===== config.mk =====
export PLATFORM = ihp-sg13g2
export DESIGN_NAME = match_sequencer
export DESIGN_NICKNAME = d
export VERILOG_FILES = /design/src/rtl/ping_pong_pkg.sv /design/src/rtl/match_sequencer_btn_press_sync.sv /design/src/rtl/match_sequencer.sv
export SDC_FILE = /design/constraint.sdc
export NUM_CORES = 1
export LEC_CHECK = 0
export BUFFER_PORTS_ARGS = -buffer_cell sg13g2_buf_2
export CAP_MARGIN = 15
export CORE_ASPECT_RATIO = 0.6
export CORE_MARGIN = 20
export CORE_UTILIZATION = 60
export DETAILED_ROUTE_END_ITERATION = 10
export HOLD_SLACK_MARGIN = 0.03
export PLACE_DENSITY = 0.82
export SLEW_MARGIN = 20
export SYNTH_ARGS = -nofsm -noshare
export SYNTH_HDL_FRONTEND = slang
export SYNTH_SLANG_ARGS = --single-unit

===== constraint.sdc =====
create_clock -name clk -period 1.6 [get_ports clk]
set_input_delay 0.16 -clock clk [delete_from_list [all_inputs] [get_ports clk]]
set_output_delay 0.16 -clock clk [all_outputs]
set_load 0.02 [all_outputs]

===== src/rtl/ping_pong_pkg.sv =====
// Shared game-state encodings, winner codes and small arithmetic helpers
// used by the match controller and every game-state consumer.
package ping_pong_pkg;

    localparam int unsigned STATE_W = 2;
    localparam int unsigned WIN_W   = 2;
    localparam int unsigned SCORE_W = 4;
    localparam int unsigned TIME_W  = 6;
    localparam int unsigned BALL_W  = 10;

    typedef enum logic [STATE_W-1:0] {
        ST_SERVE   = 2'd0,
        ST_PLAYING = 2'd1,
        ST_DONE    = 2'd2,
        ST_POINT   = 2'd3
    } game_state_e;

    typedef enum logic [WIN_W-1:0] {
        WIN_NONE = 2'd0,
        WIN_P1   = 2'd1,
        WIN_P2   = 2'd2,
        WIN_TIE  = 2'd3
    } winner_e;

    // One press pulse per player button.
    typedef struct packed {
        logic p1l;
        logic p1r;
        logic p2l;
        logic p2r;
    } btn_press_t;

    function automatic logic [SCORE_W-1:0] score_inc(input logic [SCORE_W-1:0] s);
        return (s == '1) ? s : s + SCORE_W'(1);
    endfunction

    function automatic logic [TIME_W-1:0] time_inc(input logic [TIME_W-1:0] t);
        return (t == '1) ? t : t + TIME_W'(1);
    endfunction

    function automatic winner_e pick_winner(input logic [SCORE_W-1:0] s1,
                                            input logic [SCORE_W-1:0] s2);
        if (s1 > s2) begin
            return WIN_P1;
        end else if (s2 > s1) begin
            return WIN_P2;
        end
        return WIN_TIE;
    endfunction

endpackage


===== src/rtl/match_sequencer_btn_press_sync.sv =====
// Active-low button synchroniser (2 FF) with falling-edge detector; emits a
// single-cycle press pulse per press however long the button is held.
module btn_press_sync
    import ping_pong_pkg::*;
(
    input  logic clk,
    input  logic reset,
    input  logic btn_n_i,
    output logic press_c_o
);

    logic sync1_q;
    logic sync2_q;
    logic prev_q;

    // Preset to released so a button held through reset does not fire.
    always_ff @(posedge clk) begin
        if (reset) begin
            sync1_q <= 1'b1;
            sync2_q <= 1'b1;
            prev_q  <= 1'b1;
        end else begin
            sync1_q <= btn_n_i;
            sync2_q <= sync1_q;
            prev_q  <= sync2_q;
        end
    end

    assign press_c_o = prev_q & ~sync2_q;

endmodule


===== src/rtl/match_sequencer.sv =====
// Central ping-pong game controller: serve/rally/point/done sequencing,
// scoring, match clock and server selection.
module match_sequencer
    import ping_pong_pkg::*;
#(
    parameter int unsigned        CLK_DIV     = 50000000,
    parameter int unsigned        MATCH_TIME  = 60,
    parameter int unsigned        WIN_SCORE   = 7,
    parameter logic [BALL_W-1:0]  LEFT_LIMIT  = 10'd20,
    parameter logic [BALL_W-1:0]  RIGHT_LIMIT = 10'd620,
    parameter int unsigned        POINT_PAUSE = 25000000
) (
    input  logic               clk,
    input  logic               reset,
    input  logic               p1l,
    input  logic               p1r,
    input  logic               p2l,
    input  logic               p2r,
    input  logic [BALL_W-1:0]  ball_x,
    output logic [STATE_W-1:0] game_state,
    output logic               server,
    output logic               launch,
    output logic [SCORE_W-1:0] p1_score,
    output logic [SCORE_W-1:0] p2_score,
    output logic [TIME_W-1:0]  time_cnt,
    output logic [WIN_W-1:0]   winner
);

    localparam int unsigned PRE_W   = (CLK_DIV > 1) ? $clog2(CLK_DIV) : 1;
    localparam int unsigned PAUSE_W = $clog2(POINT_PAUSE + 1);

    localparam logic [PRE_W-1:0]   PRE_LAST   = PRE_W'(CLK_DIV - 1);
    localparam logic [PAUSE_W-1:0] PAUSE_LAST = PAUSE_W'(POINT_PAUSE - 1);
    localparam logic [TIME_W-1:0]  TIME_END   = TIME_W'(MATCH_TIME);
    localparam logic [SCORE_W-1:0] SCORE_WIN  = SCORE_W'(WIN_SCORE);

    btn_press_t press_c;

    btn_press_sync u_sync_p1l (.clk(clk), .reset(reset), .btn_n_i(p1l), .press_c_o(press_c.p1l));
    btn_press_sync u_sync_p1r (.clk(clk), .reset(reset), .btn_n_i(p1r), .press_c_o(press_c.p1r));
    btn_press_sync u_sync_p2l (.clk(clk), .reset(reset), .btn_n_i(p2l), .press_c_o(press_c.p2l));
    btn_press_sync u_sync_p2r (.clk(clk), .reset(reset), .btn_n_i(p2r), .press_c_o(press_c.p2r));

    game_state_e          state_q,  state_d;
    logic                 server_q, server_d;
    logic                 launch_q, launch_d;
    logic [SCORE_W-1:0]   p1_q,     p1_d;
    logic [SCORE_W-1:0]   p2_q,     p2_d;
    logic [TIME_W-1:0]    time_q,   time_d;
    winner_e              winner_q, winner_d;
    logic [PRE_W-1:0]     pre_q,    pre_d;
    logic [PAUSE_W-1:0]   pause_q,  pause_d;

    logic server_press_c;
    logic any_press_c;
    logic miss_left_c;
    logic miss_right_c;

    assign server_press_c = server_q ? (press_c.p2l | press_c.p2r)
                                     : (press_c.p1l | press_c.p1r);
    assign any_press_c    = |press_c;
    assign miss_left_c    = (ball_x <= LEFT_LIMIT);
    assign miss_right_c   = (ball_x >= RIGHT_LIMIT);

    always_ff @(posedge clk) begin
        if (reset) begin
            state_q  <= ST_SERVE;
            server_q <= 1'b0;
            launch_q <= 1'b0;
            p1_q     <= '0;
            p2_q     <= '0;
            time_q   <= '0;
            winner_q <= WIN_NONE;
            pre_q    <= '0;
            pause_q  <= '0;
        end else begin
            state_q  <= state_d;
            server_q <= server_d;
            launch_q <= launch_d;
            p1_q     <= p1_d;
            p2_q     <= p2_d;
            time_q   <= time_d;
            winner_q <= winner_d;
            pre_q    <= pre_d;
            pause_q  <= pause_d;
        end
    end

    always_comb begin
        state_d  = state_q;
        server_d = server_q;
        launch_d = 1'b0;
        p1_d     = p1_q;
        p2_d     = p2_q;
        time_d   = time_q;
        winner_d = winner_q;
        pre_d    = pre_q;
        pause_d  = pause_q;

        unique case (state_q)
            ST_SERVE: begin
                if (server_press_c) begin
                    launch_d = 1'b1;
                    state_d  = ST_PLAYING;
                end
            end

            ST_PLAYING: begin
                if (pre_q == PRE_LAST) begin
                    pre_d  = '0;
                    time_d = time_inc(time_q);
                end else begin
                    pre_d = pre_q + PRE_W'(1);
                end
                // A miss outranks a timeout; the timeout is picked up when POINT exits.
                if (miss_left_c) begin
                    p2_d     = score_inc(p2_q);
                    server_d = 1'b0;
                    pause_d  = '0;
                    state_d  = ST_POINT;
                end else if (miss_right_c) begin
                    p1_d     = score_inc(p1_q);
                    server_d = 1'b1;
                    pause_d  = '0;
                    state_d  = ST_POINT;
                end else if (time_q >= TIME_END) begin
                    winner_d = pick_winner(p1_q, p2_q);
                    state_d  = ST_DONE;
                end
            end

            ST_POINT: begin
                if (pause_q == PAUSE_LAST) begin
                    if ((p1_q == SCORE_WIN) || (p2_q == SCORE_WIN) || (time_q >= TIME_END)) begin
                        winner_d = pick_winner(p1_q, p2_q);
                        state_d  = ST_DONE;
                    end else begin
                        state_d = ST_SERVE;
                    end
                end else begin
                    pause_d = pause_q + PAUSE_W'(1);
                end
            end

            ST_DONE: begin
                if (any_press_c) begin
                    p1_d     = '0;
                    p2_d     = '0;
                    time_d   = '0;
                    pre_d    = '0;
                    winner_d = WIN_NONE;
                    server_d = 1'b0;
                    state_d  = ST_SERVE;
                end
            end

            default: begin
                state_d = ST_SERVE;
            end
        endcase
    end

    assign game_state = state_q;
    assign server     = server_q;
    assign launch     = launch_q;
    assign p1_score   = p1_q;
    assign p2_score   = p2_q;
    assign time_cnt   = time_q;
    assign winner     = winner_q;

endmodule


# Word-level counts from Yosys, hierarchy flattened
# Cells that the tools add are included.
[totals]
n_memories = 0
elab_cells = 136
latch_bits = 0
reg_bits = 83
mem_bits_rw = 0
mem_bits_ro = 0
[op_classes]
mux = 52
mul = 0
reduce_logical = 16
bitwise = 11
n_div = 0
n_addsub = 5
order_cmp = 5
shifts = 0
n_eq_ne = 26
[ops]
columns = ["cell", "count"]
rows = [
  ["$mux 25", 3],
  ["$mux 26", 2],
  ["$pmux 26 s2", 1],
  ["$pmux 25 s2", 1],
  ["$mux 2", 16],
  ["$ne 2x2->1 const B", 14],
  ["$add 26x1->26 const B", 1],
  ["$eq 26x26->1 const B", 1],
  ["$add 25x1->25 const B", 1],
  ["$eq 25x25->1 const B", 1],
  ["$mux 4", 6],
  ["$mux 6", 3],
  ["$pmux 4 s2", 2],
  ["$mux 1", 14],
  ["$pmux 6 s2", 1],
  ["$reduce_and 4->1", 3],
  ["$ge 10x10->1 const B", 1],
  ["$le 10x5->1 const B", 1],
  ["$add 4x1->4 const B", 2],
  ["$eq 4x3->1 const B", 2],
  ["$eq 4x4->1 const B", 2],
  ["$gt 4x4->1", 2],
  ["$pmux 2 s4", 1],
  ["$reduce_and 7->1", 1],
  ["other kinds (21)", 33],
]

# Logic depth before layout (Yosys ltp)
# Gate-level depths: netlist of the first run.
[logic_depth]
depth_word = 12
ltp_mapped = 9

# Cells and area by module
# From an unflattened synthesis of the first run, not the netlist that was laid out.
[unflattened]
hier_cells = 549
hier_area_um2 = 8592.8
[by_module_without_submodules]
columns = ["mod", "area_per_inst_um2", "instances", "cells_per_inst"]
rows = [
  ["match_sequencer", 7830.8, 1, 517],
  ["btn_press_sync", 190.5, 4, 8],
]

# Worst setup path after synthesis of the first run
# OpenSTA, ideal clock, no wires.
[synth_path]
kind = "reg-to-reg"
start = "register pre_q[4]"
end = "register pre_q[18]"
t_required_ns = 1.481
path_buffers = 1
arrival_ns = 1.296
path_stages_with_launch = 8
synth_period_minus_slack_ns = 1.415
setup_slack_ns = 0.185
cell_sequence = "dfrbpq_1 -> and4_1 -> nand4_1 -> buf_4 -> nor4_2 -> nand3_1 -> a21o_1 -> a21o_1"
[synth_between]
elab_chain_len = 3
word_cells_on_any_way = 4
cone_classes = "add/sub (1); eq/ne (1); mux (2)"
[synth_rtl]
columns = ["item", "line_no", "text"]
rows = [
  ["start: declaration", "match_sequencer.sv:51", "logic [PRE_W-1:0] pre_q, pre_d;"],
  ["start signal: assignment", "match_sequencer.sv:84", "pre_q <= pre_d;"],
  ["$add 26x1->26 or $eq 26x26->1 (tied branches)", "match_sequencer.sv:113, match_sequencer.sv:109", ""],
  ["$mux 26 *", "match_sequencer.sv:109", "if (pre_q == PRE_LAST) begin"],
  ["$pmux 26 s2 *", "match_sequencer.sv:100", "unique case (state_q)"],
]
# Every way passes the cells marked *; elsewhere a longest branch is shown, timed or not.
# A chain may end at the register's enable or synchronous reset.

# Worst setup path after layout of the first run
[layout_path]
start = "register pause_q[8]"
end = "register pause_q[20]"
[layout_between]
elab_chain_len = 3
word_cells_on_any_way = 6
cone_classes = "add/sub (1); eq/ne (2); mux (2); reduce/logical (1)"
[layout_rtl]
columns = ["item", "line_no", "text"]
rows = [
  ["start: declaration", "match_sequencer.sv:52", "logic [PAUSE_W-1:0] pause_q, pause_d;"],
  ["start signal: assignment", "match_sequencer.sv:85", "pause_q <= pause_d;"],
  ["$add 25x1->25 or $eq 25x25->1 (tied branches)", "match_sequencer.sv:141, match_sequencer.sv:133", ""],
  ["$mux 25 or $ne 2x2->1 (tied branches)", "-", ""],
  ["$pmux 25 s2 or $reduce_and 3->1 (tied branches)", "-", ""],
]
# Parallel ways exist; a longest one is shown, timed or not. The select of a mux whose other input is x is not followed.

==> key figures, run 1 <==
Logic synthesis
  • Avg Cell Area, Syn: between 15 and 20 um^2
  • Ys Warns: 1
  • Top cells by count, synth: dfrbpq_1, nor2_1, nand2_1, o21ai_1, a21oi_1
  • Yosys top cell area share: 0.481
  • Netlist cell types: 34
  • Cell area after synthesis: 0.00845 mm^2
  • Top-count cell post-synth: dfrbpq_1
  • Post-Syn Instances: 534
  • Post-synth top flop: dfrbpq_1
  • Yosys reg bits: 83
  • Post-synth top area cell: dfrbpq_1
  • Sequential share of the synthesized area: 0.481
  • Synth area leaders: dfrbpq_1, o21ai_1, nor2_1

Min path
  • Hold Path Cell Cnt: 3
  • Hold path start: reset
  • Worst hold path class: in2reg
  • Worst Hold Path EP: time_cnt[3]

Drt
  • Metal4 WL post-DR: 651 um
  • Metal3 wire len: ~7700 um
  • WL Metal2: 7840 um
  • Initial DRT Pass Iterations: 4
  • # DRC: 0
  • WL/cell: roughly 23 um
  • Routed Antenna Nets: 0
  • DR iter-0 viols: 226
  • Via count: ~4300
  • Drt total wl: around 16000 um
  • Via/cell ratio: 6.10

Worst setup path
  • R2R Path End: pause_q[20]
  • Worst-path maximum fanout: 6
  • CP delay by family, top: simple AND/OR/NAND/NOR gates
  • Crit path cell chain: or4_1 -> or4_1 -> or4_1 -> a22oi_1 -> buf_4 -> buf_1 -> or3_1 -> a21oi_1
  • Reg-to-reg startpoint: pause_q[8]
  • CP max-delay cell: or4_1
  • Largest stage delay, worst path: 220 ps
  • CP Launch Type: flop
  • Internal reg-to-reg setup slack: 60 ps
  • CP required: 1770 ps
  • Crit. path cell count: 8
  • Crit path DAT: 1710 ps
  • Buf/Inv on CP: 2
  • Kind of critical path: reg2reg
  • Setup crit end kind: flop
  • R2R depth: 8
  • Crit-path most repeated cell: or4_1

Run status
  • Failing checks: fanout limit
  • Status: complete, but fails checks

Timing
  • Worst Tran Pin Value: 339 ps
  • Fin. max-slew vios: 0
  • Skew final: roughly 3.9 ps
  • Hold slack: 129 ps
  • Final WS setup: around 63 ps
  • Minimum clock period: between 1500 and 2000 ps
  • Fin crit share: 0.961
  • Final Hold Fails: 0
  • Slew margin rel.: 0.865
  • Setup-failing EPs final: 0
  • Fmax achieved: around 650 MHz
  • Max-fanout violation count: 1

Placement
  • Port Buffers: 35
  • Post-DP HPWL: 12100 um
  • Place WS: 14.5 ps
  • Routability-driven placement congestion ratio: 0.536

Power
  • Clock network fraction of design power: 0.359
  • Int Pwr: 4.77 mW
  • Pwr dens: 591 mW/mm^2
  • Reg power frac: 0.484
  • Final Total Pwr: 6.14 mW
  • Net Switching: 1.37 mW
  • Leak: 250 nW
  • VDD IR max: 8830 uV
  • Net Sw Frac: 0.223
  • Gate power share: 0.156

Layout
  • Final Core Density: 0.783
  • Antenna Cells: 0
  • Final nets: 707
  • Fraction of layout cells with a size suffix above 1: 0.104
  • Synth-to-layout area growth: 23.0%

Clock network
  • CTS Root Cell: buf_8
  • Num Clock Sinks: 83
  • Clk buf depth: 2
  • TritonCTS clock tree: done
  • Reg clk slew, reported paths: roughly 30 ps
  • Num CTS Buffers: 17
  • Worst skew pair latency: 300 ps
  • H-Tree Depth: 4

Floorplanning
  • Tapcell Cnt: 0
  • Die W: slightly below 200 um
  • Core Region: 0.0133 mm^2
  • Initial Utilization: 0.637
  • Die height: 132 um
  • Number of placement rows: 23
  • Io pins: 36
  • Die area: 0.0255 mm^2

GRT
  • First-pass GRT wire length: 25800 um
  • Gr ovfl total: 0
  • GRT Total Usage: 0.0876
  • Vias in the first global route: 4248
  • Largest net degree at the start of global routing: 17
  • Initial antenna violation count: 0

Job
  • Max cap viols: 0
-- logic make-up after synthesis --
logic type / share of synthesized area
buffers and inverters: 0.0393
DFF: 0.481
muxes: 0.0107
and+or+nand+nor: 0.304
AOI/OAI and AO/OA: 0.132
other: 0.000859
xor gates and xnor gates: 0.0326
-- routing by layer --
metal | vias up | global-route usage | part of all wire
Metal1 | 2192 | - | -
Metal2 | 1937 | 0.201 | 0.48
Metal3 | 146 | 0.152 | 0.47
Metal4 | 7 | 0.00157 | 0.040
Metal5 | - | 0 | 0.0039
-- cell usage in the layout (no fill, tap or decap), types with 5 or more instances in the layout --
cell / count
nor4_1: 8
buf_16: 16
and2_1: 10
or2_1: 20
nor2b_1: 8
and3_1: 6
nand3_1: 29
or3_1: 15
a21o_1: 26
xor2_1: 6
o21ai_1: 38
buf_1: 41
dfrbpq_1: 81
a21oi_1: 37
buf_2: 37
nor2_1: 46
inv_1: 30
tiehi: 83
nand4_1: 22
nand2_1: 39
nor3_1: 29
mux2_1: 5
and4_1: 7
nand2b_1: 14
xnor2_1: 13
-- power groups by stage --
stage / Sequential (mW) / Combinational [mW] / Clock [mW]
after floorplan: 3.01 / 0.619 / 0
after global placement: 3.00 / 0.870 / 0
after detailed placement: 3.00 / 0.901 / 0
after CTS: 2.97 / 0.921 / 2.24
after global routing: 2.98 / 1.04 / 2.33
final: 2.98 / 0.961 / 2.21
-- layout make-up --
| cell class | instances | area, um^2 |
|---|---|---|
| tie | 83 | 602 |
| clock buffer | 17 | 749 |
| sequential | 83 | 4070 |
| multi-input combinational | 404 | 4060 |
| timing repair buffer | 85 | 742 |
| fill | 517 | 2880 |
| inverter | 17 | 92.5 |
| clock inverter | 13 | 70.8 |
-- registers in the layout (all words and copies together), names as in the netlist, 2 cells and up --
name	cells
game_state	2
p1_score	4
p2_score	4
pause_q	25
pre_q	26
time_cnt	6
winner	2
-- worst reg2reg max path, stage by stage, from the launching register on --
cell      delay (ps)
dfrbpq_1         210
or4_1            220
or4_1            200
or4_1            220
a22oi_1          130
buf_4            150
buf_1            110
or3_1            110
a21oi_1           70
-- through the flow --
step,cell area [um^2],setup TNS (ps),cells
2_1_floorplan,9040,0,616
3_3_place_gp,9440,0,664
3_5_place_dp,9440,0,664
4_1_cts,10300,0,699
5_1_grt,10400,-3.51,702
6_report,10400,0,702
-- how the worst max path moves through the flow --
stage | to | start
after detailed placement | pause_q[12] | pause_q[6]
after global placement | pause_q[14] | pause_q[6]
after global routing | pause_q[20] | pause_q[11]
after floorplan | pre_q[18] | pre_q[4]
final | pause_q[20] | pause_q[8]
after CTS | winner[1] | pause_q[6]
-- timing repair --
| item | in CTS | in global routing |
|---|---|---|
| resized for setup | 0 | 10 |
| hold buffers | 3 | 1 |
| pin swaps | 1 | 6 |
| hold endpoints to repair | 3 | 1 |
| endpoints found under the setup margin | 8 | 23 |
| setup buffers | 2 | 2 |
Power figures use the tool's default switching activity.
==> inputs of run 2 (changes only) <==
Settings changed: REMOVE_ABC_BUFFERS set to 1.
==> run 2 against run 1 <==
The run still ends with fanout limit unresolved. Clock power is essentially flat. Global-route usage grew 0.070 points. Combinational power grew 1%. Wire length grew 0.24%. Worst hold slack lost 69 ps. First-iteration DRC count grew 5.8%. Count of clock-buffer cells in the layout is the same. Cell count grew 1.4%. Utilization grew 0.66 points.
==> key figures, run 2 (synthesized netlist as in run 1, its figures left out) <==
Run status
  • Status: complete, but fails checks
  • Failing checks: fanout limit

Floorplanning
  • Core Region: 0.0133 mm^2 (unchanged)
  • Die area: 0.0255 mm^2 (unchanged)
  • Die height: 132 um (unchanged)
  • Io pins: 36 (unchanged)
  • Number of placement rows: 23 (unchanged)
  • Initial Utilization: 0.637 (unchanged)
  • Tapcell Cnt: 0 (unchanged)
  • Die W: 193 um (unchanged)

Timing
  • Minimum clock period: 1520 ps (-12.9 ps)
  • Slew margin rel.: 0.869 (+0.00447)
  • Setup TNS Final: 0 ps (unchanged)
  • Fmax achieved: 656 MHz (+0.85%)
  • Skew final: 4.74 ps (+0.862 ps)
  • Hold slack: 60.1 ps (-68.7 ps)
  • Worst Tran Pin Value: 327 ps (-11.2 ps)
  • Setup-failing EPs final: 0 (unchanged)
  • Fin crit share: 0.952 (-0.00808)
  • Final Hold Fails: 0 (unchanged)
  • Fin. max-slew vios: 0 (unchanged)
  • Max-fanout violation count: 1 (unchanged)

Worst setup path
  • Crit path DAT: 1690 ps (-20 ps)
  • Kind of critical path: reg2reg
  • Largest stage delay, worst path: 220 ps (about the same)
  • Crit path cell chain: or4_1 -> or4_1 -> or4_1 -> a22oi_1 -> buf_4 -> buf_4 -> o21ai_1 -> a21oi_1
  • Crit-path most repeated cell: or4_1
  • CP delay by family, top: simple AND/OR/NAND/NOR gates
  • Internal reg-to-reg setup slack: 80 ps (about the same)
  • Worst-path maximum fanout: 8 (+2)
  • R2R depth: 8 (unchanged)
  • Buf/Inv on CP: 2 (unchanged)
  • Setup crit end kind: flop
  • Crit. path cell count: 8 (unchanged)
  • CP required: 1770 ps (about the same)
  • CP Launch Type: flop
  • CP max-delay cell: or4_1

Power
  • VDD IR max: 5370 uV (-39%)
  • Leak: 243 nW (-2.9%)
  • Pwr dens: 587 mW/mm^2 (-0.69%)
  • Final Total Pwr: 6.15 mW (+0.14%)

Layout
  • Commonest non-fill, non-tap cell in the layout: tiehi
  • Final nets: 717 (+1.4%)
  • Final Non-Filler Cells: 712 (+1.4%)
  • Max FFs per register: 26 (unchanged)
  • Synth-to-layout area growth: 24.0%
  • Multi-input logic area: 0.00405 mm^2 (-0.40%)
  • Fraction of layout cells with a size suffix above 1: 0.105 (+0.00135)
  • Commonest non-fill, non-tap cells in the layout: tiehi, dfrbpq_1, buf_1
  • Register bank with the most flops: pre_q
  • Register area: 0.00407 mm^2 (about the same)
  • FILL cells: 532 (+2.9%)
  • Antenna Cells: 0 (unchanged)

Job
  • Max cap viols: 0 (unchanged)

Drt
  • Routed Antenna Nets: 0 (unchanged)
  • WL/cell: 22.8 um (-1.2%)
  • Via/cell ratio: 5.97 (-2.1%)
  • DR iter-0 viols: 239 (+5.8%)
  • Initial DRT Pass Iterations: 4 (unchanged)
  • Via count: 4253 (-0.68%)
  • Drt total wl: 16300 um (+0.24%)
  • # DRC: 0 (unchanged)

Min path
  • Hold Path Cell Cnt: 2 (-1)
  • Worst hold path class: in2reg

GRT
  • Largest net degree at the start of global routing: 17 (unchanged)
  • GRT Total Usage: 0.0883 (+0.000695)
  • First-pass GRT wire length: 26200 um (+1.5%)
  • Vias in the first global route: 4444 (+4.6%)
  • Gr ovfl total: 0 (unchanged)
  • Initial antenna violation count: 0 (unchanged)

Placement
  • Post-Place Cells: 669 (+0.75%)
  • Port Buffers: 35 (unchanged)
  • Post-DP HPWL: 12400 um (+2.4%)
  • Routability-driven placement congestion ratio: 0.536 (about the same)

Clock network
  • TritonCTS clock tree: done
  • H-Tree Depth: 4 (unchanged)
  • Worst skew pair latency: 300 ps (about the same)
  • Num CTS Buffers: 17 (unchanged)
  • Clk buf depth: 2 (unchanged)
  • Reg clk slew, reported paths: 30 ps (about the same)
  • Num Clock Sinks: 83 (unchanged)
  • CTS Root Cell: buf_8
## run 2: metal layers
layer / wire length, um / GRT usage
Metal3: 8170 / 0.160
Metal4: 482 / 0.00140
Metal2: 7600 / 0.194
Metal5: 0 / 0
## run 2: metrics by stage
step	util	setup slack [ps]	cell area, um^2
after CTS	0.782	0.917	10400
after global routing	0.790	-8.69	10500
final	0.790	76.1	10500
after global placement	0.715	96.8	9490
after floorplan	-	-278	8810
after detailed placement	0.715	13.6	9490
## run 2: worst register-to-register path: stages (launching register included)
cell,delay (ps)
dfrbpq_2,200
or4_1,210
or4_1,220
or4_1,190
a22oi_1,140
buf_4,160
buf_4,120
o21ai_1,80
a21oi_1,80
## run 2: worst paths after layout
kind,startpoint,endpoint
worst min register to register,u_sync_p1r.sync1_q,u_sync_p1r.sync2_q
worst max-delay path,pause_q[6],pause_q[11]
worst max register to register,pause_q[6],pause_q[11]
worst min-delay path,reset,pre_q[16]
## run 2: where the power goes
group	switching, mW	internal [mW]	total (mW)
Combinational	0.621	0.353	0.974
Clock	0.682	1.52	2.20
Sequential	0.0623	2.91	2.97
## run 2: cell type report
cell class / instances / area share
sequential: 83 / 0.389
multi-input combinational: 404 / 0.386
timing repair buffer: 95 / 0.0803
clock buffer: 17 / 0.0715
tie: 83 / 0.0575
inverter: 17 / 0.00883
clock inverter: 13 / 0.00675
## run 2: timing repair
| item | CTS | global route |
|---|---|---|
| hold buffers | 4 | 0 |
| gates resized for setup | 0 | 9 |
| endpoints found under the hold margin | 4 | 0 |
| setup endpoints to repair | 0 | 23 |
| setup buffers | 0 | 9 |
==> inputs of run 3 (changes only) <==
==> constraint.sdc (replaced) <==
create_clock -name clk -period 1.6 [get_ports clk]
set_input_delay 0.08 -clock clk [delete_from_list [all_inputs] [get_ports clk]]
set_output_delay 0.08 -clock clk [all_outputs]
set_load 0.02 [all_outputs]
==> run 3 against run 2 <==
The run still ends with fanout limit unresolved. Worst hold slack improved by 130 ps. Flip-flop and latch count did not move. Sequential share of layout area rose by 0.18 points. Register-to-register slack barely moved. Design area fell by 0.45%. Count of clock-buffer cells in the layout did not move. Non-clock buffer count fell by 7. Critical endpoint is now pre_q[18]. Largest power group unchanged.
==> key figures, run 3 (synthesized netlist as in run 1, its figures left out) <==
Layout
  • FILL cells: 556 (+4.5%)
  • Commonest non-fill, non-tap cell in the layout: tiehi
  • Final nets: 710 (-0.98%)
  • Final Core Density: 0.786 (-0.00355)
  • Commonest non-fill, non-tap cells in the layout: tiehi, dfrbpq_1, nor2_1
  • Register bank with the most flops: pre_q
  • Antenna Cells: 0 (unchanged)
  • Max FFs per register: 26 (unchanged)
  • Fraction of layout cells with a size suffix above 1: 0.109 (+0.00388)
  • Synth-to-layout area growth: 23.4%

Worst setup path
  • Largest stage delay, worst path: 220 ps (about the same)
  • Crit path cell chain: and4_1 -> nand4_1 -> buf_1 -> buf_1 -> nor4_2 -> nand3_1 -> a21o_1 -> a21o_1
  • Crit path DAT: 1720 ps (+30 ps)
  • CP max-delay cell: dfrbpq_1
  • Kind of critical path: reg2reg
  • Setup crit end kind: flop
  • CP Launch Type: flop
  • CP required: 1780 ps (about the same)
  • Worst-path maximum fanout: 5 (-3)

Timing
  • Max-fanout violation count: 1 (unchanged)
  • Final Hold Fails: 0 (unchanged)
  • Setup-failing EPs final: 0 (unchanged)
  • Hold slack: 186 ps (+126 ps)
  • Skew final: 4.55 ps (-0.193 ps)
  • Slew margin rel.: 0.850 (-0.0191)
  • Fin. max-slew vios: 0 (unchanged)
  • Fmax achieved: 652 MHz (-0.71%)
  • Fin crit share: 0.959 (+0.00682)
  • Minimum clock period: 1530 ps (+10.9 ps)
  • Worst Tran Pin Value: 375 ps (+47.8 ps)

Clock network
  • H-Tree Depth: 4 (unchanged)
  • Reg clk slew, reported paths: 30 ps (about the same)
  • CTS Root Cell: buf_8
  • Clk buf depth: 2 (unchanged)
  • Num Clock Sinks: 83 (unchanged)
  • Num CTS Buffers: 17 (unchanged)
  • Worst skew pair latency: 300 ps (about the same)
  • TritonCTS clock tree: done

Drt
  • Initial DRT Pass Iterations: 4 (unchanged)
  • WL/cell: 23.5 um (+3.0%)
  • DR iter-0 viols: 305 (+28%)
  • Drt total wl: 16600 um (+2.0%)
  • Via count: 4303 (+1.2%)
  • # DRC: 0 (unchanged)
  • Via/cell ratio: 6.10 (+2.2%)
  • Routed Antenna Nets: 0 (unchanged)

Power
  • Pwr dens: 593 mW/mm^2 (+1.1%)
  • Leak: 239 nW (-1.7%)
  • VDD IR max: 10800 uV (+100%)

Floorplanning
  • Initial Utilization: 0.637 (unchanged)
  • Die height: 132 um (unchanged)
  • Die W: 193 um (unchanged)
  • Io pins: 36 (unchanged)
  • Tapcell Cnt: 0 (unchanged)
  • Core Region: 0.0133 mm^2 (unchanged)
  • Number of placement rows: 23 (unchanged)
  • Die area: 0.0255 mm^2 (unchanged)

Run status
  • Status: complete, but fails checks
  • Failing checks: fanout limit

Placement
  • Routability-driven placement congestion ratio: 0.536 (unchanged)
  • Post-DP HPWL: 12500 um (about the same)
  • Port Buffers: 35 (unchanged)

GRT
  • First-pass GRT wire length: 26400 um (+0.85%)
  • Vias in the first global route: 4279 (-3.7%)
  • Largest net degree at the start of global routing: 17 (unchanged)
  • Initial antenna violation count: 0 (unchanged)
  • GRT Total Usage: 0.0892 (+0.000927)
  • Gr ovfl total: 0 (unchanged)

Min path
  • Worst hold path class: in2reg

Job
  • Max cap viols: 0 (unchanged)
[run 3: cell types whose count changed in the layout (fill, tap and decap cells not counted)]
| cell | before | now |
|---|---|---|
| buf_1 | 49 | 39 |
| buf_2 | 38 | 42 |
| buf_4 | 2 | 0 |
| and4_1 | 6 | 7 |
| and4_2 | 2 | 1 |
| dlygate4sd3_1 | 4 | 5 |
| nand2_1 | 40 | 39 |
| nand2_2 | 0 | 1 |
[run 3: layout make-up]
cell class / count / area [um^2] / area share
multi-input cells: 404 / 4050 / 0.388
inverters: 17 / 92.5 / 0.00887
clock buffers: 17 / 749 / 0.0718
clock inverters: 13 / 70.8 / 0.00678
flip-flops and latches: 83 / 4070 / 0.391
tie cells: 83 / 602 / 0.0577
repair buffers: 88 / 793 / 0.0760
[run 3: stage by stage]
stage                     total power, mW  setup slack, ps  cells  setup TNS (ps)  instance area (um^2)
final                                6.19             65.2    705               0                 10400
after global routing                 6.38            -15.0    705           -33.2                 10400
after CTS                            6.18             33.8    702               0                 10400
after detailed placement             3.94            -1.77    666           -1.77                  9480
after global placement               3.90             93.7    666               0                  9480
after floorplan                      3.55             -278    587           -3650                  8810
[run 3: worst max-delay path: cells and delay by family (launching register included)]
| family | cells | cell delay (ps) |
|---|---|---|
| AOI/OAI and AO/OA | 2 | 270 |
| DFF | 1 | 220 |
| buffers and inverters | 2 | 280 |
| and+or+nand+nor | 4 | 670 |
[run 3: final timing paths]
kind                                          from            endpoint  slack, ps  cells past startpoint
worst max-delay path                      pre_q[2]           pre_q[18]         70                      8
worst min-delay path                     ball_x[6]              server        190                      5
worst max register to register            pre_q[2]           pre_q[18]         70                      8
worst min register to register  u_sync_p1r.sync1_q  u_sync_p1r.sync2_q        280                      1
[run 3: power breakdown]
| part | switching (mW) | total, mW | internal, mW |
|---|---|---|---|
| sequential | 0.0677 | 2.98 | 2.91 |
| clock | 0.696 | 2.22 | 1.52 |
| combinational | 0.639 | 0.993 | 0.353 |
[run 3: what timing repair did]
item,4_1_cts,5_1_grt
pin swaps,1,7
hold endpoints to repair,5,0
setup buffers,1,3
hold buffers,5,0
resized for setup,0,9
endpoints found under the setup margin,9,21
[run 3: routing by layer]
metal / track usage / wire, um
Metal2: 0.207 / 7910
Metal3: 0.154 / 8050
Metal4: 0.00140 / 607
Metal5: 0 / 0
